### src/rtl/uart_pkg.sv
// Shared constants for the UART command-frame controller.
package uart_pkg;

  localparam int ADDR_W = 8;
  localparam logic [7:0] HEADER_DEFAULT = 8'hA5;

  typedef logic [2:0] state_t;

  localparam state_t ST_IDLE  = 3'd0;
  localparam state_t ST_ADDR  = 3'd1;
  localparam state_t ST_DATA  = 3'd2;
  localparam state_t ST_CSUM  = 3'd3;
  localparam state_t ST_WRITE = 3'd4;

endpackage

### src/rtl/uart_frame_timeout.sv
// Inter-byte timeout: down-counter reloaded on load, expires at terminal count 0.
module uart_frame_timeout #(
  parameter int TIMEOUT_CYC = 100000
) (
  input  logic clk,
  input  logic rst_n,
  input  logic load,
  input  logic en,
  output logic expire
);

  localparam int CNT_W = $clog2(TIMEOUT_CYC);
  localparam logic [CNT_W-1:0] LOAD_VAL = CNT_W'(TIMEOUT_CYC - 1);

  logic [CNT_W-1:0] cnt_q, cnt_d;

  // Reload on load, otherwise count down while enabled and stop at zero.
  always_comb begin
    cnt_d = cnt_q;
    if (load) begin
      cnt_d = LOAD_VAL;
    end else if (en && (cnt_q != '0)) begin
      cnt_d = cnt_q - 1'b1;
    end
  end

  // Counter register.
  always_ff @(posedge clk or negedge rst_n) begin
    if (!rst_n) cnt_q <= '0;
    else        cnt_q <= cnt_d;
  end

  assign expire = en && (cnt_q == '0);

endmodule

### src/rtl/uart_cmd_ctrl.sv
// Command-frame controller: header, address, payload, checksum -> one register write.
//
// state    | meaning
// ---------+----------------------------------------------------------
// ST_IDLE  | hunting for the header byte, other bytes dropped silently
// ST_ADDR  | waiting for the address byte
// ST_DATA  | collecting payload bytes, MSB first
// ST_CSUM  | waiting for the checksum byte
// ST_WRITE | reg_wr held until reg_ack; incoming bytes are overruns
module uart_cmd_ctrl
  import uart_pkg::*;
#(
  parameter int         DATA_BYTES  = 4,
  parameter logic [7:0] HEADER      = HEADER_DEFAULT,
  parameter int         TIMEOUT_CYC = 100000,
  parameter int         WORD_BITS   = 8
) (
  input  logic              clk,
  input  logic              rst_n,
  input  logic [7:0]        rx_data,
  input  logic              rx_done,
  output logic [5:0]        rx_bits,
  output logic              reg_wr,
  output logic [ADDR_W-1:0] reg_addr,
  output logic [31:0]       reg_wdata,
  input  logic              reg_ack,
  output logic              busy,
  output logic              err_csum,
  output logic              err_timeout,
  output logic              err_overrun
);

  state_t            state_q, state_d;
  logic [ADDR_W-1:0] addr_q, addr_d;
  logic [31:0]       wdata_q, wdata_d;
  logic [7:0]        acc_q, acc_d;
  logic [2:0]        cnt_q, cnt_d;
  logic              wr_q, wr_d;
  logic              busy_q, busy_d;
  logic              err_csum_q, err_csum_d;
  logic              err_tout_q, err_tout_d;
  logic              err_ovr_q, err_ovr_d;

  logic       tmr_en, tmr_load, tmr_expire;
  logic       last_data;
  logic [7:0] csum_sum;

  assign tmr_en    = (state_q == ST_ADDR) || (state_q == ST_DATA) || (state_q == ST_CSUM);
  assign tmr_load  = rx_done || !tmr_en;
  assign last_data = (cnt_q == 3'(DATA_BYTES - 1));
  assign csum_sum  = acc_q + rx_data;

  uart_frame_timeout #(.TIMEOUT_CYC(TIMEOUT_CYC)) u_timeout (
    .clk    (clk),
    .rst_n  (rst_n),
    .load   (tmr_load),
    .en     (tmr_en),
    .expire (tmr_expire)
  );

  // State register.
  always_ff @(posedge clk or negedge rst_n) begin
    if (!rst_n) state_q <= ST_IDLE;
    else        state_q <= state_d;
  end

  // Next-state logic; a received byte always takes priority over timer expiry.
  always_comb begin
    state_d = state_q;
    case (state_q)
      ST_IDLE:  if (rx_done && (rx_data == HEADER)) state_d = ST_ADDR;
      ST_ADDR:  if (rx_done) state_d = ST_DATA;
                else if (tmr_expire) state_d = ST_IDLE;
      ST_DATA:  if (rx_done) begin
                  if (last_data) state_d = ST_CSUM;
                end else if (tmr_expire) state_d = ST_IDLE;
      ST_CSUM:  if (rx_done) state_d = (csum_sum == 8'h00) ? ST_WRITE : ST_IDLE;
                else if (tmr_expire) state_d = ST_IDLE;
      ST_WRITE: if (reg_ack) state_d = ST_IDLE;
      default:  state_d = ST_IDLE;
    endcase
  end

  // Datapath and registered-output next values.
  always_comb begin
    addr_d     = addr_q;
    wdata_d    = wdata_q;
    acc_d      = acc_q;
    cnt_d      = cnt_q;
    err_csum_d = 1'b0;
    err_tout_d = 1'b0;
    err_ovr_d  = 1'b0;
    case (state_q)
      ST_IDLE: if (rx_done && (rx_data == HEADER)) begin
        acc_d   = 8'h00;
        cnt_d   = 3'd0;
        wdata_d = 32'h0;
      end
      ST_ADDR: if (rx_done) begin
        addr_d = rx_data;
        acc_d  = rx_data;
      end
      ST_DATA: if (rx_done) begin
        wdata_d = {wdata_q[23:0], rx_data};
        acc_d   = csum_sum;
        cnt_d   = cnt_q + 3'd1;
      end
      ST_CSUM: if (rx_done) err_csum_d = (csum_sum != 8'h00);
      ST_WRITE: err_ovr_d = rx_done;
      default: ;
    endcase
    if (tmr_en && tmr_expire && !rx_done) err_tout_d = 1'b1;
    wr_d   = (state_d == ST_WRITE);
    busy_d = (state_d != ST_IDLE);
  end

  // Output and datapath registers.
  always_ff @(posedge clk or negedge rst_n) begin
    if (!rst_n) begin
      addr_q     <= '0;
      wdata_q    <= '0;
      acc_q      <= '0;
      cnt_q      <= '0;
      wr_q       <= 1'b0;
      busy_q     <= 1'b0;
      err_csum_q <= 1'b0;
      err_tout_q <= 1'b0;
      err_ovr_q  <= 1'b0;
    end else begin
      addr_q     <= addr_d;
      wdata_q    <= wdata_d;
      acc_q      <= acc_d;
      cnt_q      <= cnt_d;
      wr_q       <= wr_d;
      busy_q     <= busy_d;
      err_csum_q <= err_csum_d;
      err_tout_q <= err_tout_d;
      err_ovr_q  <= err_ovr_d;
    end
  end

  assign rx_bits     = 6'(WORD_BITS);
  assign reg_wr      = wr_q;
  assign reg_addr    = addr_q;
  assign reg_wdata   = wdata_q;
  assign busy        = busy_q;
  assign err_csum    = err_csum_q;
  assign err_timeout = err_tout_q;
  assign err_overrun = err_ovr_q;

endmodule

### config.mk
export PLATFORM = ihp-sg13g2
export DESIGN_NAME = uart_cmd_ctrl
export DESIGN_NICKNAME = d
export VERILOG_FILES = /design/src/rtl/uart_pkg.sv /design/src/rtl/uart_frame_timeout.sv /design/src/rtl/uart_cmd_ctrl.sv
export SDC_FILE = /design/constraint.sdc
export NUM_CORES = 1
export LEC_CHECK = 0
export BUFFER_PORTS_ARGS = -buffer_cell sg13g2_buf_2
export CORE_ASPECT_RATIO = 0.7
export CORE_UTILIZATION = 58
export DETAILED_ROUTE_END_ITERATION = 8
export PLACE_DENSITY = 0.83
export SYNTH_ARGS = -nofsm -noshare
export SYNTH_HDL_FRONTEND = slang
export SYNTH_HIERARCHICAL = 1
export SYNTH_SLANG_ARGS = --single-unit
### constraint.sdc
create_clock -name clk -period 2.11 [get_ports clk]
set_clock_uncertainty 0.15 [all_clocks]
set_input_delay 0.633 -clock clk [delete_from_list [all_inputs] [get_ports clk]]
set_output_delay 0.633 -clock clk [all_outputs]
set_load 0.01 [all_outputs]
# ---- Word level (Yosys, flattened, before mapping)
# Cells that the tools add are included.
dict set report op_classes {
  addsub 3
  eq_ne 10
  mux 25
  reduce_logical 22
}
# cell count
set ops {}
lappend ops {{two-way mux 32 bit} 2}
lappend ops {{case mux 32 bit (2 select lines)} 1}
lappend ops {{two-way mux 17 bit} 2}
lappend ops {{two-way mux 3 bit} 10}
lappend ops {{two-way mux 8 bit} 3}
lappend ops {{case mux 8 bit (3 select lines)} 1}
lappend ops {{logical NOT 17 bit} 1}
lappend ops {{nonzero test 17 bit} 1}
lappend ops {{subtractor 17 x 1 -> 17 bit, second input constant} 1}
lappend ops {{case mux 3 bit (5 select lines)} 1}
lappend ops {{equality test 3 x 2 -> 1 bit, second input constant} 3}
lappend ops {{adder 8 bit} 1}
lappend ops {{equality test 8 bit, second input constant} 1}
lappend ops {{logical NOT 8 bit} 1}
lappend ops {{nonzero test 8 bit} 1}
lappend ops {{equality test 3 bit, second input constant} 2}
lappend ops {{inequality test 2 bit, second input constant} 3}
lappend ops {{case mux 3 bit (2 select lines)} 1}
lappend ops {{nonzero test 3 bit} 2}
lappend ops {{logical AND 1 bit} 5}
lappend ops {{two-way mux 1 bit} 4}
lappend ops {{AND reduction 4 bit} 1}
lappend ops {{nonzero test 2 bit} 2}
lappend ops {{adder 3 x 1 -> 3 bit, second input constant} 1}
lappend ops {{other kinds (6)} 9}
dict set report totals {
  ff_bits 76
  in_bits 12
  word_cells 71
}

# ---- Longest topological paths before layout
# Gate-level depths: netlist of the first run.
dict set report logic_depth {
  depth_word 8
  depth_mapped 12
}

# ---- By module
# Netlist of the first run, hierarchy kept.
# mod instances cells_each area_per_inst_um2
set by_module_without_submodules {}
lappend by_module_without_submodules {uart_cmd_ctrl 1 382 5845.6}
lappend by_module_without_submodules {uart_frame_timeout 1 100 1692.8}

# ---- Worst setup path after synthesis of the first run
# No wires, ideal clock.
dict set report synth_path {
  path_type {input port to flip-flop}
  from {input port rx_data[0]}
  to {register acc_q[4]}
  setup_ns 0.126
  arrival_time_ns 1.574
  t_required_ns 1.834
  slack_ns 0.260
  stages 8
  path_buffers 1
  path_cell_list {buf_8 > a21o_1 > a221oi_1 > o21ai_1 > a22oi_1 > mux2_1 > nor3_1 > o21ai_1}
}
dict set report synth_via {
  elab_chain_cells 4
  word_cells_on_any_way 7
}
# item line_no
set synth_rtl {}
lappend synth_rtl {{start, declared} uart_cmd_ctrl.sv:20} ;# input logic [7:0] rx_data,
lappend synth_rtl {{parallel branches: the longest is 4 deep, another holds adder 8 bit} -}
lappend synth_rtl {{end signal, assigned} uart_cmd_ctrl.sv:122} ;# acc_q <= '0;
lappend synth_rtl {{end signal, assigned} uart_cmd_ctrl.sv:132} ;# acc_q <= acc_d;
lappend synth_rtl {{end, declared} uart_cmd_ctrl.sv:36} ;# logic [7:0] acc_q, acc_d;
# Several ways; the timed one is not identified. The select of a mux whose other input is x is not followed.
# A chain may end at the register's enable or synchronous reset.

# ---- Worst setup path in the final report of the first run
dict set report layout_path {
  from {input port rx_data[1]}
  to {register acc_q[6]}
}
# The elaborated chain is that of the path after synthesis.

==> results.txt, run 1 <==
TritonCTS clock tree: done
Max clock buf depth: 2
Post-route minimum period: 1.74 ns
Final Worst Setup Slack: 0.375 ns
Nets@finish: 589
Final WL: 15300 um
Cts hold-fix bufs: 0
Failing checks: fanout limit
Port Buf Inserts: 56
Synthesized area: 7540 sq um
CORE AREA: 12300 sq um
Sequential area share after synthesis: 48.7%
Worst path bufs/invs: 1
Clock Latency Late Sink: 0.33 ns
Worst Hold Class: flop to flop
Max Clock Freq: 0.576 GHz
Max H-tree Level: 4
Warnings from Yosys: 4
Post-CTS Setup Bufs: 0
Ratio of cells with drive above 1 in the final layout: 15.0%
RSZ-0062 raised after global routing: no
Post-DP Area: 8080 sq um
Synth Instances: 482
Stages on worst setup path: 8
Drt pass-1 iters: 4
Largest net degree at the start of global routing: 17
RePlAce Congestion: 0.526
Top cell type's share of synthesized area: 48.7%
CP delay by family, top: compound AO/OA/AOI/OAI gates
Worst-Margin Slew: 0.275 ns
PwrDens: 464 nW/um^2
Initial core utilization: 61.2%
GRT Util Overall: 9.18%
Routed vias: 3772
Tapcell count: 0
Worst endpoint required time: 2.16 ns
Metal3 wire len: 7240 um
Cell mode on critical path: o21ai_1
Cell area after layout: 8500 sq um
Vias per inst: 6.50
Crit. End Element: flop
Metal4 wire length: 687 um
Initial DRC Count: 225
Max-cap viol count: 0
Metal2 Routed Length: 7350 um
Status: complete, but fails checks
Synth top cells by count: nand2_1, dfrbpq_1, o21ai_1
Row count: 24
WP data arrival: 1.78 ns
Synth cell types: 41
TritonCTS Sinks: 75
First-pass GRT wire length: 23700 um
Slowest cell delay on critical path: 0.22 ns
Setup total negative slack: 0 ns
Die area: 22300 sq um
Ranking of synthesized cells by area: dfrbpq_1, nand2_1, o21ai_1
DP Worst Slack: 0.0820 ns
Synth-to-Final Area Change: 12.7%
Total CTS buffers: 17
CP Class: primary input to flop
FF-to-FF path depth: 10
Synth Flop Type: dfrbpq_1
Slowest cell on crit path: o21ai_1
Initial antenna violation count: 0
Antenna violation net count after detailed routing: 0
Final Slew Violations: 0
Die X: 171 um
Worst-path cell chain: buf_2, a22oi_1, o21ai_1, a21o_2, nand3b_1, xnor2_1, mux2_1, o21ai_1
DRC viols: 0
Wire length per cell: 26.4 um
Static leakage: 285 nW
Global route total overflow: 0
CP Launch Type: primary input
Hold-critical path depth: 2
Post-cts sizing count: 0
Most numerous cell in the Yosys netlist: nand2_1
Diode count: 0
Worst-path fanout max: 6
Fin. Hold Viols: 0
Post-DP HPWL: 11900 um
Final period util: 82.2%
Pwr Total: 3.94 mW
Final setup viols: 0
I/O pins: 63
Root buf cell: buf_4
Mean Syn Cell Area: 15.6 sq um
Seq cells post-synth: 75
Reg clk slew, reported paths: 0.03 ns
VDD IR max: 9.83 mV
Yosys top cell by area: dfrbpq_1
Max_slew headroom: 89.0%
Vias in the first global route: 3716
Die Y: 130 um
Max-fanout violation count: 1
## kinds of logic after synthesis
family | synth area share [%]
flip-flops | 48.7
XOR/XNOR | 1.73
multiplexers | 3.39
AO/OA/AOI/OAI | 13.6
buffers and inverters | 6.50
AND/OR/NAND/NOR | 25.8
other | 0.193
## worst reg2reg max path, delay by kind of cell (launching register included)
| kind | cells | stage delay [ns] |
|---|---|---|
| and+or+nand+nor | 9 | 1.11 |
| AOI/OAI and AO/OA | 1 | 0.10 |
| DFF | 1 | 0.23 |
## path summary, 6_finish.rpt
check | startpoint | slack (ns) | end
hold / removal | reg_addr[4]$_DFFE_PN0P_ | 0.14 | reg_addr[4]$_DFFE_PN0P_
hold reg to reg | reg_addr[4]$_DFFE_PN0P_ | 0.14 | reg_addr[4]$_DFFE_PN0P_
max in group asynchronous | rst_n | 0.92 | reg_wdata[4]$_DFFE_PN0P_
min in group asynchronous | rst_n | 0.40 | reg_wdata[20]$_DFFE_PN0P_
setup / recovery | rx_data[1] | 0.37 | acc_q[6]$_DFFE_PN0P_
setup reg to reg | state_q[1]$_DFF_PN0_ | 0.41 | busy$_DFF_PN0_
## final cells by class
type / count / area [sq um]
Tie cell: 6 / 43.5
Timing Repair Buffer: 110 / 905
Clock inverter: 5 / 27.2
Fill cell: 602 / 3830
Clock buffer: 17 / 392
Inverter: 17 / 92.5
Sequential cell: 75 / 3670
Multi-Input combinational cell: 350 / 3360
## layer usage
layer	global-route usage, %	share of wire, %	up-vias
Metal5	0	0.17	-
Metal4	0.0992	4.5	3
Metal3	16.3	47	146
Metal2	20.7	48	1730
Metal1	-	-	1893
## through the flow
step	util, %	hold slack (ns)	instances
2_1_floorplan	-	0.128	486
4_1_cts	68.9	0.143	580
6_report	68.9	0.139	580
5_1_grt	68.9	0.151	580
3_5_place_dp	65.5	0.132	558
3_3_place_gp	65.5	0.126	558
## report_power, final
part	switching (mW)	internal [mW]
Combinational	0.382	0.277
Clock	0.369	0.577
Sequential	0.134	2.20
## cells in the final DEF, fill, tap and decap left out, types with 2 or more instances in the layout
master,instances
nand2_1,88
dfrbpq_1,75
o21ai_1,66
buf_2,59
buf_1,51
nor2_1,28
inv_1,22
a21oi_1,20
nor3_1,17
buf_8,16
mux2_1,13
nand2b_1,12
a22oi_1,11
and2_1,11
or2_1,10
nand3_1,8
nor2b_1,7
nand4_1,7
nor4_1,6
and3_1,5
xnor2_1,5
a221oi_1,5
nand3b_1,5
tielo,5
xor2_1,4
or4_1,4
a21o_1,3
and4_1,2
nor4_2,2
or4_2,2
or3_1,2
## state kept, by name, summed over array words and instances, names as in the netlist
name	cells
cnt_q	3
u_timeout/cnt_q	17
err_overrun	1
acc_q	8
err_csum	1
state_q	3
busy	1
reg_addr	8
reg_wdata	32
err_timeout	1
(Power assumes the default switching activity.)
==> inputs of run 2 (changes only) <==
- CORE_UTILIZATION: 58 -> 52
- PLACE_DENSITY: 0.83 -> 0.79
- clock period: 2.11 -> 1.59 ns (I/O delays scaled with it)
==> run 2 against run 1 <==
  * The run ends with fanout limit, setup timing unresolved
  * Clock power grew 130%
  * Core utilization shrank 0.68 points
  * Die area grew 8.8%
  * Final area grew 13%
  * Combinational power grew 55%
  * Register-to-register slack lost 0.39 ns
  * Via count grew 11%
  * Total power grew 59%
  * Sequential cell count is the same
  * Cell count grew 14%
  * Critical path depth grew 8
  * Highest routed layer is now Metal4
  * First-iteration DRC count grew 50%
==> results.txt, run 2 (synthesized netlist as in run 1, its figures left out) <==
DRC viols: 0 (unchanged)
Placed Instances: 621 (+11%)
Initial DRC Count: 338 (+50%)
Filler cells: 633 (+5.1%)
Worst Hold Class: flop to flop
TritonCTS clock tree: done
DP Worst Slack: -0.243 ns (-0.325 ns)
Max-cap viol count: 0 (unchanged)
Antenna violation net count after detailed routing: 0 (unchanged)
Cts hold-fix bufs: 0 (unchanged)
FF-to-FF path depth: 15 (+5)
Total CTS buffers: 17 (unchanged)
Metal3 wire len: 7780 um (+7.4%)
Port Buf Inserts: 56 (unchanged)
CP Launch Type: primary input
Final Non-Filler Cells: 661 (+14%)
Reg2reg start: acc_q[0]$_DFFE_PN0P_
Final Worst Setup Slack: -0.00726 ns (-0.382 ns)
Max H-tree Level: 4 (unchanged)
CP Class: primary input to flop
Final setup viols: 1 (+1)
Global route total overflow: 0 (unchanged)
Metal4 wire length: 1150 um (+68%)
Setup total negative slack: -0.00726 ns (-0.00726 ns)
Final period util: 100%
Vias per inst: 6.35 (-2.3%)
Crit. Startpoint: rx_data[0]
Max clock buf depth: 2 (unchanged)
Final Slew Violations: 0 (unchanged)
Max_slew headroom: 88.3% (-0.73 points)
Tapcell count: 0 (unchanged)
Clock Latency Late Sink: 0.30 ns (-0.03 ns)
Diode count: 0 (unchanged)
I/O pins: 63 (unchanged)
Crit. End Element: flop
Max-fanout violation count: 1 (unchanged)
Highest Signal Layer: Metal4
Nets@finish: 670 (+14%)
Failing checks: fanout limit, setup timing
VDD IR max: 20.5 mV (+110%)
Initial antenna violation count: 0 (unchanged)
Ratio of cells with drive above 1 in the final layout: 18.3% (+3.3 points)
Die area: 24300 sq um (+8.8%)
Reg clk slew, reported paths: 0.03 ns (about the same)
Status: complete, but fails checks
Root buf cell: buf_8
Flop2flop setup slack: 0.02 ns (-0.39 ns)
Synth-to-Final Area Change: 27.7%
RSZ-0062 raised after global routing: yes
Die X: 179 um (+4.5%)
Post-DP HPWL: 12400 um (+4.0%)
Max Clock Freq: 0.626 GHz
Final WL: 16700 um (+9.0%)
First-pass GRT wire length: 25500 um (+7.3%)
Number of flip-flops in the largest register: 32 (unchanged)
Metal2 Routed Length: 7750 um (+5.4%)
Wire length per cell: 25.2 um (-4.4%)
PwrDens: 652 nW/um^2 (+41%)
Most frequent cells in the layout: buf_1, nand2_1, buf_2
RePlAce Congestion: 0.534 (+1.5%)
TritonCTS Sinks: 75 (unchanged)
Routed vias: 4200 (+11%)
Vias in the first global route: 4070 (+9.5%)
GRT Util Overall: 9.17% (about the same)
Static leakage: 357 nW (+25%)
Largest net degree at the start of global routing: 17 (unchanged)
CORE AREA: 14100 sq um (+14%)
Worst endpoint required time: 1.61 ns (-0.55 ns)
WP data arrival: 1.62 ns (-0.16 ns)
Drt pass-1 iters: 5 (+1)
Fin. Hold Viols: 0 (unchanged)
Post-route minimum period: 1.60 ns
FF-to-FF End: acc_q[1]$_DFFE_PN0P_
Initial core utilization: 53.4% (-7.7 points)
Most common cell after layout, fill and taps aside: buf_1
Worst-path fanout max: 6 (unchanged)
Row count: 26 (+8.3%)
Die Y: 136 um (+4.1%)
Worst-Margin Slew: 0.293 ns (+0.0183 ns)
Setup crit end: acc_q[1]$_DFFE_PN0P_
run 2: cell count changes in the layout (fill, tap and decap cells not counted), moves of 2 or more:
cell and delta:
buf_8 -10, buf_2 +16, dfrbpq_1 -3, buf_4 +4, nor3_1 -2, buf_16 +16, buf_1 +55, dfrbpq_2 +3
nor3_2 +2
run 2: per-layer routing:
metal,track usage (%),up-vias
Metal1,-,2059
Metal2,21.2,1932
Metal3,15.4,209
Metal4,0.796,0
Metal5,0,-
run 2: area by class of cell:
| class | instances | area, sq um | share of cell area (%) |
|---|---|---|---|
| clock inverter | 5 | 27.2 | 0.283 |
| sequential | 75 | 3680 | 38.2 |
| timing repair buffer | 191 | 1640 | 17.0 |
| inverter | 17 | 92.5 | 0.961 |
| tie | 6 | 43.5 | 0.452 |
| clock buffer | 17 | 749 | 7.78 |
| multi-input combinational | 350 | 3390 | 35.3 |
run 2: metrics by stage:
step / hold WS (ns) / utilization [%] / power (mW) / instance area [sq um]
after floorplan: 0.128 / - / 3.62 / 7580
after global placement: 0.120 / 61.3 / 3.99 / 8640
after detailed placement: 0.134 / 61.4 / 4.04 / 8660
after CTS: 0.141 / 66.9 / 6.22 / 9430
after global routing: 0.155 / 68.3 / 6.50 / 9630
final: 0.142 / 68.3 / 6.28 / 9630
run 2: what timing repair did:
item,in CTS,in global routing
setup buffers,0,18
endpoints found under the hold margin,0,0
pin swaps,1,13
resized for setup,0,12
endpoints found under the setup margin,2,7
run 2: worst max-delay path, cell delays in order:
cell	delay [ns]
buf_8	0.05
a21o_1	0.11
buf_1	0.07
buf_1	0.06
buf_1	0.06
buf_1	0.07
buf_1	0.07
buf_1	0.06
buf_1	0.06
buf_1	0.06
buf_1	0.06
buf_1	0.06
nor2_1	0.03
or2_1	0.10
a221oi_1	0.14
o21ai_1	0.08
run 2: worst min path at each step:
| stage | startpoint | endpoint | cells past startpoint |
|---|---|---|---|
| 3_5_place_dp | reg_wdata[14]$_DFFE_PN0P_ | reg_wdata[22]$_DFFE_PN0P_ | 2 |
| 6_report | reg_wdata[14]$_DFFE_PN0P_ | reg_wdata[22]$_DFFE_PN0P_ | 2 |
| 2_1_floorplan | cnt_q[2]$_DFFE_PN0P_ | cnt_q[2]$_DFFE_PN0P_ | 2 |
| 4_1_cts | reg_wdata[10]$_DFFE_PN0P_ | reg_wdata[18]$_DFFE_PN0P_ | 2 |
| 3_3_place_gp | reg_addr[4]$_DFFE_PN0P_ | reg_addr[4]$_DFFE_PN0P_ | 2 |
| 5_1_grt | reg_wdata[27]$_DFFE_PN0P_ | reg_wdata[27]$_DFFE_PN0P_ | 2 |
run 2: power breakdown:
part / switching (mW) / internal (mW)
combinational: 0.561 / 0.459
clock: 0.657 / 1.51
sequential: 0.161 / 2.93
==> inputs of run 3 (changes only) <==
- SYNTH_HIERARCHICAL: 1 -> default
==> run 3 against run 2 <==
  * The run still ends with fanout limit, setup timing unresolved
  * Hold slack lost 0.0019 ns
  * Sequential cell count unchanged
  * Core utilization fell by 2.2 points
  * Critical path depth decreased by 5
  * Via count fell by 9.4%
  * Synthesized area down 2.1%
  * Highest routed layer unchanged
==> results.txt, run 3 <==
Max-fanout violation count: 1 (unchanged)
Synth top cells by count: nand2_1, dfrbpq_1, o21ai_1
Status: complete, but fails checks
Synth Flop Type: dfrbpq_1
Routed vias: 3806 (-9.4%)
Seq cells post-synth: 75 (unchanged)
Die area: 23900 sq um (-1.6%)
Ranking of synthesized cells by area: dfrbpq_1, nand2_1, o21ai_1
Post-DP HPWL: 11500 um (-6.7%)
RSZ-0062 raised after global routing: yes
Yosys top cell by area: dfrbpq_1
Final period util: 108% (+7.2 points)
Initial core utilization: 52.9% (-0.59 points)
Area occupied by multi-input gates: 3280 sq um (-3.4%)
DP Worst Slack: -0.436 ns (-0.193 ns)
Max H-tree Level: 4 (unchanged)
Ratio of cells with drive above 1 in the final layout: 19.1% (+0.78 points)
Row count: 26 (unchanged)
Vias per inst: 6.21 (-2.3%)
PwrDens: 545 nW/um^2 (-16%)
Synth-to-Final Area Change: 25.0%
Worst Hold Launch: reg_addr[6]$_DFFE_PN0P_
Worst-Margin Slew: 0.339 ns (+0.0460 ns)
RePlAce Congestion: 0.455 (-15%)
Busiest grt layer: Metal2
Slowest cell on crit path: o21ai_1
Cell mode on critical path: o21ai_1
TritonCTS clock tree: done
CP Class: primary input to flop
Worst-path cell chain: buf_16, a21o_1, a221oi_1, o21ai_1, a221oi_1, buf_2, buf_1, o21ai_1, o21ai_1, o21ai_1, nor2b_1
Placed Instances: 585 (-5.8%)
Worst Hold Class: flop to flop
Crit. End Element: flop
Mean Syn Cell Area: 15.7 sq um (+0.19%)
WP data arrival: 1.72 ns (+0.10 ns)
Drt pass-1 iters: 5 (unchanged)
Final Worst Setup Slack: -0.122 ns (-0.115 ns)
Top cell type's share of synthesized area: 49.8% (+1.0 points)
Metal2 Routed Length: 7650 um (-1.3%)
Die X: 177 um (-0.85%)
Max Clock Freq: 0.584 GHz (-6.7%)
Post-route minimum period: 1.71 ns (+0.115 ns)
Static leakage: 365 nW (+2.2%)
Reg clk slew, reported paths: 0.03 ns (about the same)
Synth cell types: 36 (-12%)
First-pass GRT wire length: 24300 um (-4.6%)
VDD IR max: 13.9 mV (-33%)
Worst endpoint required time: 1.60 ns (about the same)
CORE AREA: 14000 sq um (-1.0%)
Comb power frac: 5.2% (-11 points)
Register share of total power: 52.0% (+2.8 points)
Root buf cell: buf_8
Failing checks: fanout limit, setup timing
Crit. Startpoint: rx_data[0]
Sequential area share after synthesis: 49.8% (+1.0 points)
CP Launch Type: primary input
Cell-internal power: 4.21 mW (-14%)
Global route total overflow: 0 (unchanged)
Most numerous cell in the Yosys netlist: nand2_1
Metal4 wire length: 616 um (-47%)
Synthesized area: 7380 sq um (-2.1%)
Port Buf Inserts: 56 (unchanged)
Total CTS buffers: 17 (unchanged)
Warnings from Yosys: 1 (-3)
I/O pins: 63 (unchanged)
Die Y: 135 um (-0.78%)
Worst hold slack: 0.140 ns (-0.00190 ns)
Filler cells: 654 (+3.3%)
GR Metal3 Demand/Resource: 14.4% (-1.1 points)
Tapcell count: 0 (unchanged)
Largest net degree at the start of global routing: 17 (unchanged)
TritonCTS Sinks: 75 (unchanged)
Antenna violation net count after detailed routing: 0 (unchanged)
Most frequent cells in the layout: nand2_1, buf_2, buf_1
Synth Instances: 471 (-2.3%)
Net Sw Frac: 16.3% (-5.7 points)
Switching pwr: 818 uW (-41%)
Nets@finish: 622 (-7.2%)
Vias in the first global route: 3800 (-6.6%)
Worst-path fanout max: 3 (-3)
Reg2reg start: acc_q[0]$_DFFE_PN0P_
Initial antenna violation count: 0 (unchanged)
Most common cell after layout, fill and taps aside: nand2_1
Max-cap viol count: 0 (unchanged)
Number of flip-flops in the largest register: 32 (unchanged)
Final Slew Violations: 0 (unchanged)
Max_slew headroom: 86.5% (-1.8 points)
Diode count: 0 (unchanged)
Wire length per cell: 25.1 um (-0.37%)
Grt Metal4 use: 0.561% (-0.24 points)
Final setup viols: 8 (+7)
Clock share of power: 42.7% (+8.1 points)
GRT Util Overall: 8.88% (-0.29 points)
DRC viols: 0 (unchanged)
Final Non-Filler Cells: 613 (-7.3%)
Sequential standard cell area: 3680 sq um (about the same)
Final WL: 15400 um (-7.6%)
Clock Latency Late Sink: 0.29 ns (about the same)
Metal3 wire len: 7150 um (-8.1%)
Initial DRC Count: 281 (-17%)
Slowest cell delay on critical path: 0.19 ns (+0.05 ns)
Fin. Hold Viols: 0 (unchanged)
Max clock buf depth: 2 (unchanged)
Metal2 Use GR: 21.5% (+0.29 points)
## run 3: cell count changes after synthesis, moves of 5 or more
cell	before	now
inv_1	17	6
nand4_1	7	2
nand3b_1	5	11
buf_2	8	1
xnor2_1	5	11
a21oi_1	20	11
nor2_1	28	37
a221oi_1	5	10
buf_1	25	40
mux2_1	13	8
## run 3: kinds of logic (layout without fill, tap and decap cells)
logic type / count (synthesis) / after routing / synth area share, %
mux: 8 / 8 / 1.97
simple gates: 218 / 218 / 25.4
xor+xnor: 15 / 15 / 2.95
buf+inv: 52 / 190 / 6.05
flops: 75 / 75 / 49.8
other cells: 2 / 6 / 0.197
compound gates: 101 / 101 / 13.7
## run 3: repair_timing
action,4_1_cts,5_1_grt
gates resized for setup,4,7
hold buffers,0,0
hold endpoints to repair,0,0
cloned,0,0
pin swaps,11,7
setup endpoints to repair,8,41
setup buffers,6,0
## run 3: metrics by stage
stage	power (mW)	instance area, sq um	TNS (ns)	util (%)
global placement	2.88	8340	-10.59	59.7
detailed placement	2.88	8340	-11.99	59.7
floorplan	2.77	7500	-1.67	-
CTS	5.04	9190	-0.455	65.8
global route	5.15	9230	-1.54	66.1
finish	5.03	9230	-0.605	66.1
## run 3: area by class of cell
type | instances | share of cell area, %
tie | 6 | 0.472
inverter | 7 | 0.452
clock buffer | 17 | 8.12
sequential | 75 | 39.8
timing repair buffer | 161 | 15.3
clock inverter | 5 | 0.295
multi-input combinational | 342 | 35.5
## run 3: worst max-delay path: cells and delay by family
kind | cells | cell delay (ns)
simple gates | 1 | 0.14
buf+inv | 3 | 0.24
compound gates | 7 | 0.86
## run 3: final timing paths
kind / end / slack (ns) / cells past startpoint
worst max-delay path: err_csum$_DFF_PN0_ / -0.12 / 11
worst min-delay path: reg_addr[6]$_DFFE_PN0P_ / 0.14 / 2
worst max register to register: err_csum$_DFF_PN0_ / -0.08 / 10
worst min register to register: reg_addr[6]$_DFFE_PN0P_ / 0.14 / 2
max in group asynchronous: reg_wdata[23]$_DFFE_PN0P_ / 0.58 / 3
min in group asynchronous: acc_q[7]$_DFFE_PN0P_ / 0.33 / 1
## run 3: power by group through the flow
stage	Sequential (mW)	Combinational (mW)	Clock [mW]
after floorplan	2.63	0.145	0
after global placement	2.64	0.240	0
after detailed placement	2.64	0.247	0
after CTS	2.62	0.258	2.17
after global routing	2.62	0.289	2.24
final	2.62	0.263	2.15
## run 3: routing by layer
layer,part of all wire [%],vias up
Metal5,0,-
Metal4,4.0,0
Metal3,46,130
Metal2,50,1743
Metal1,-,1933
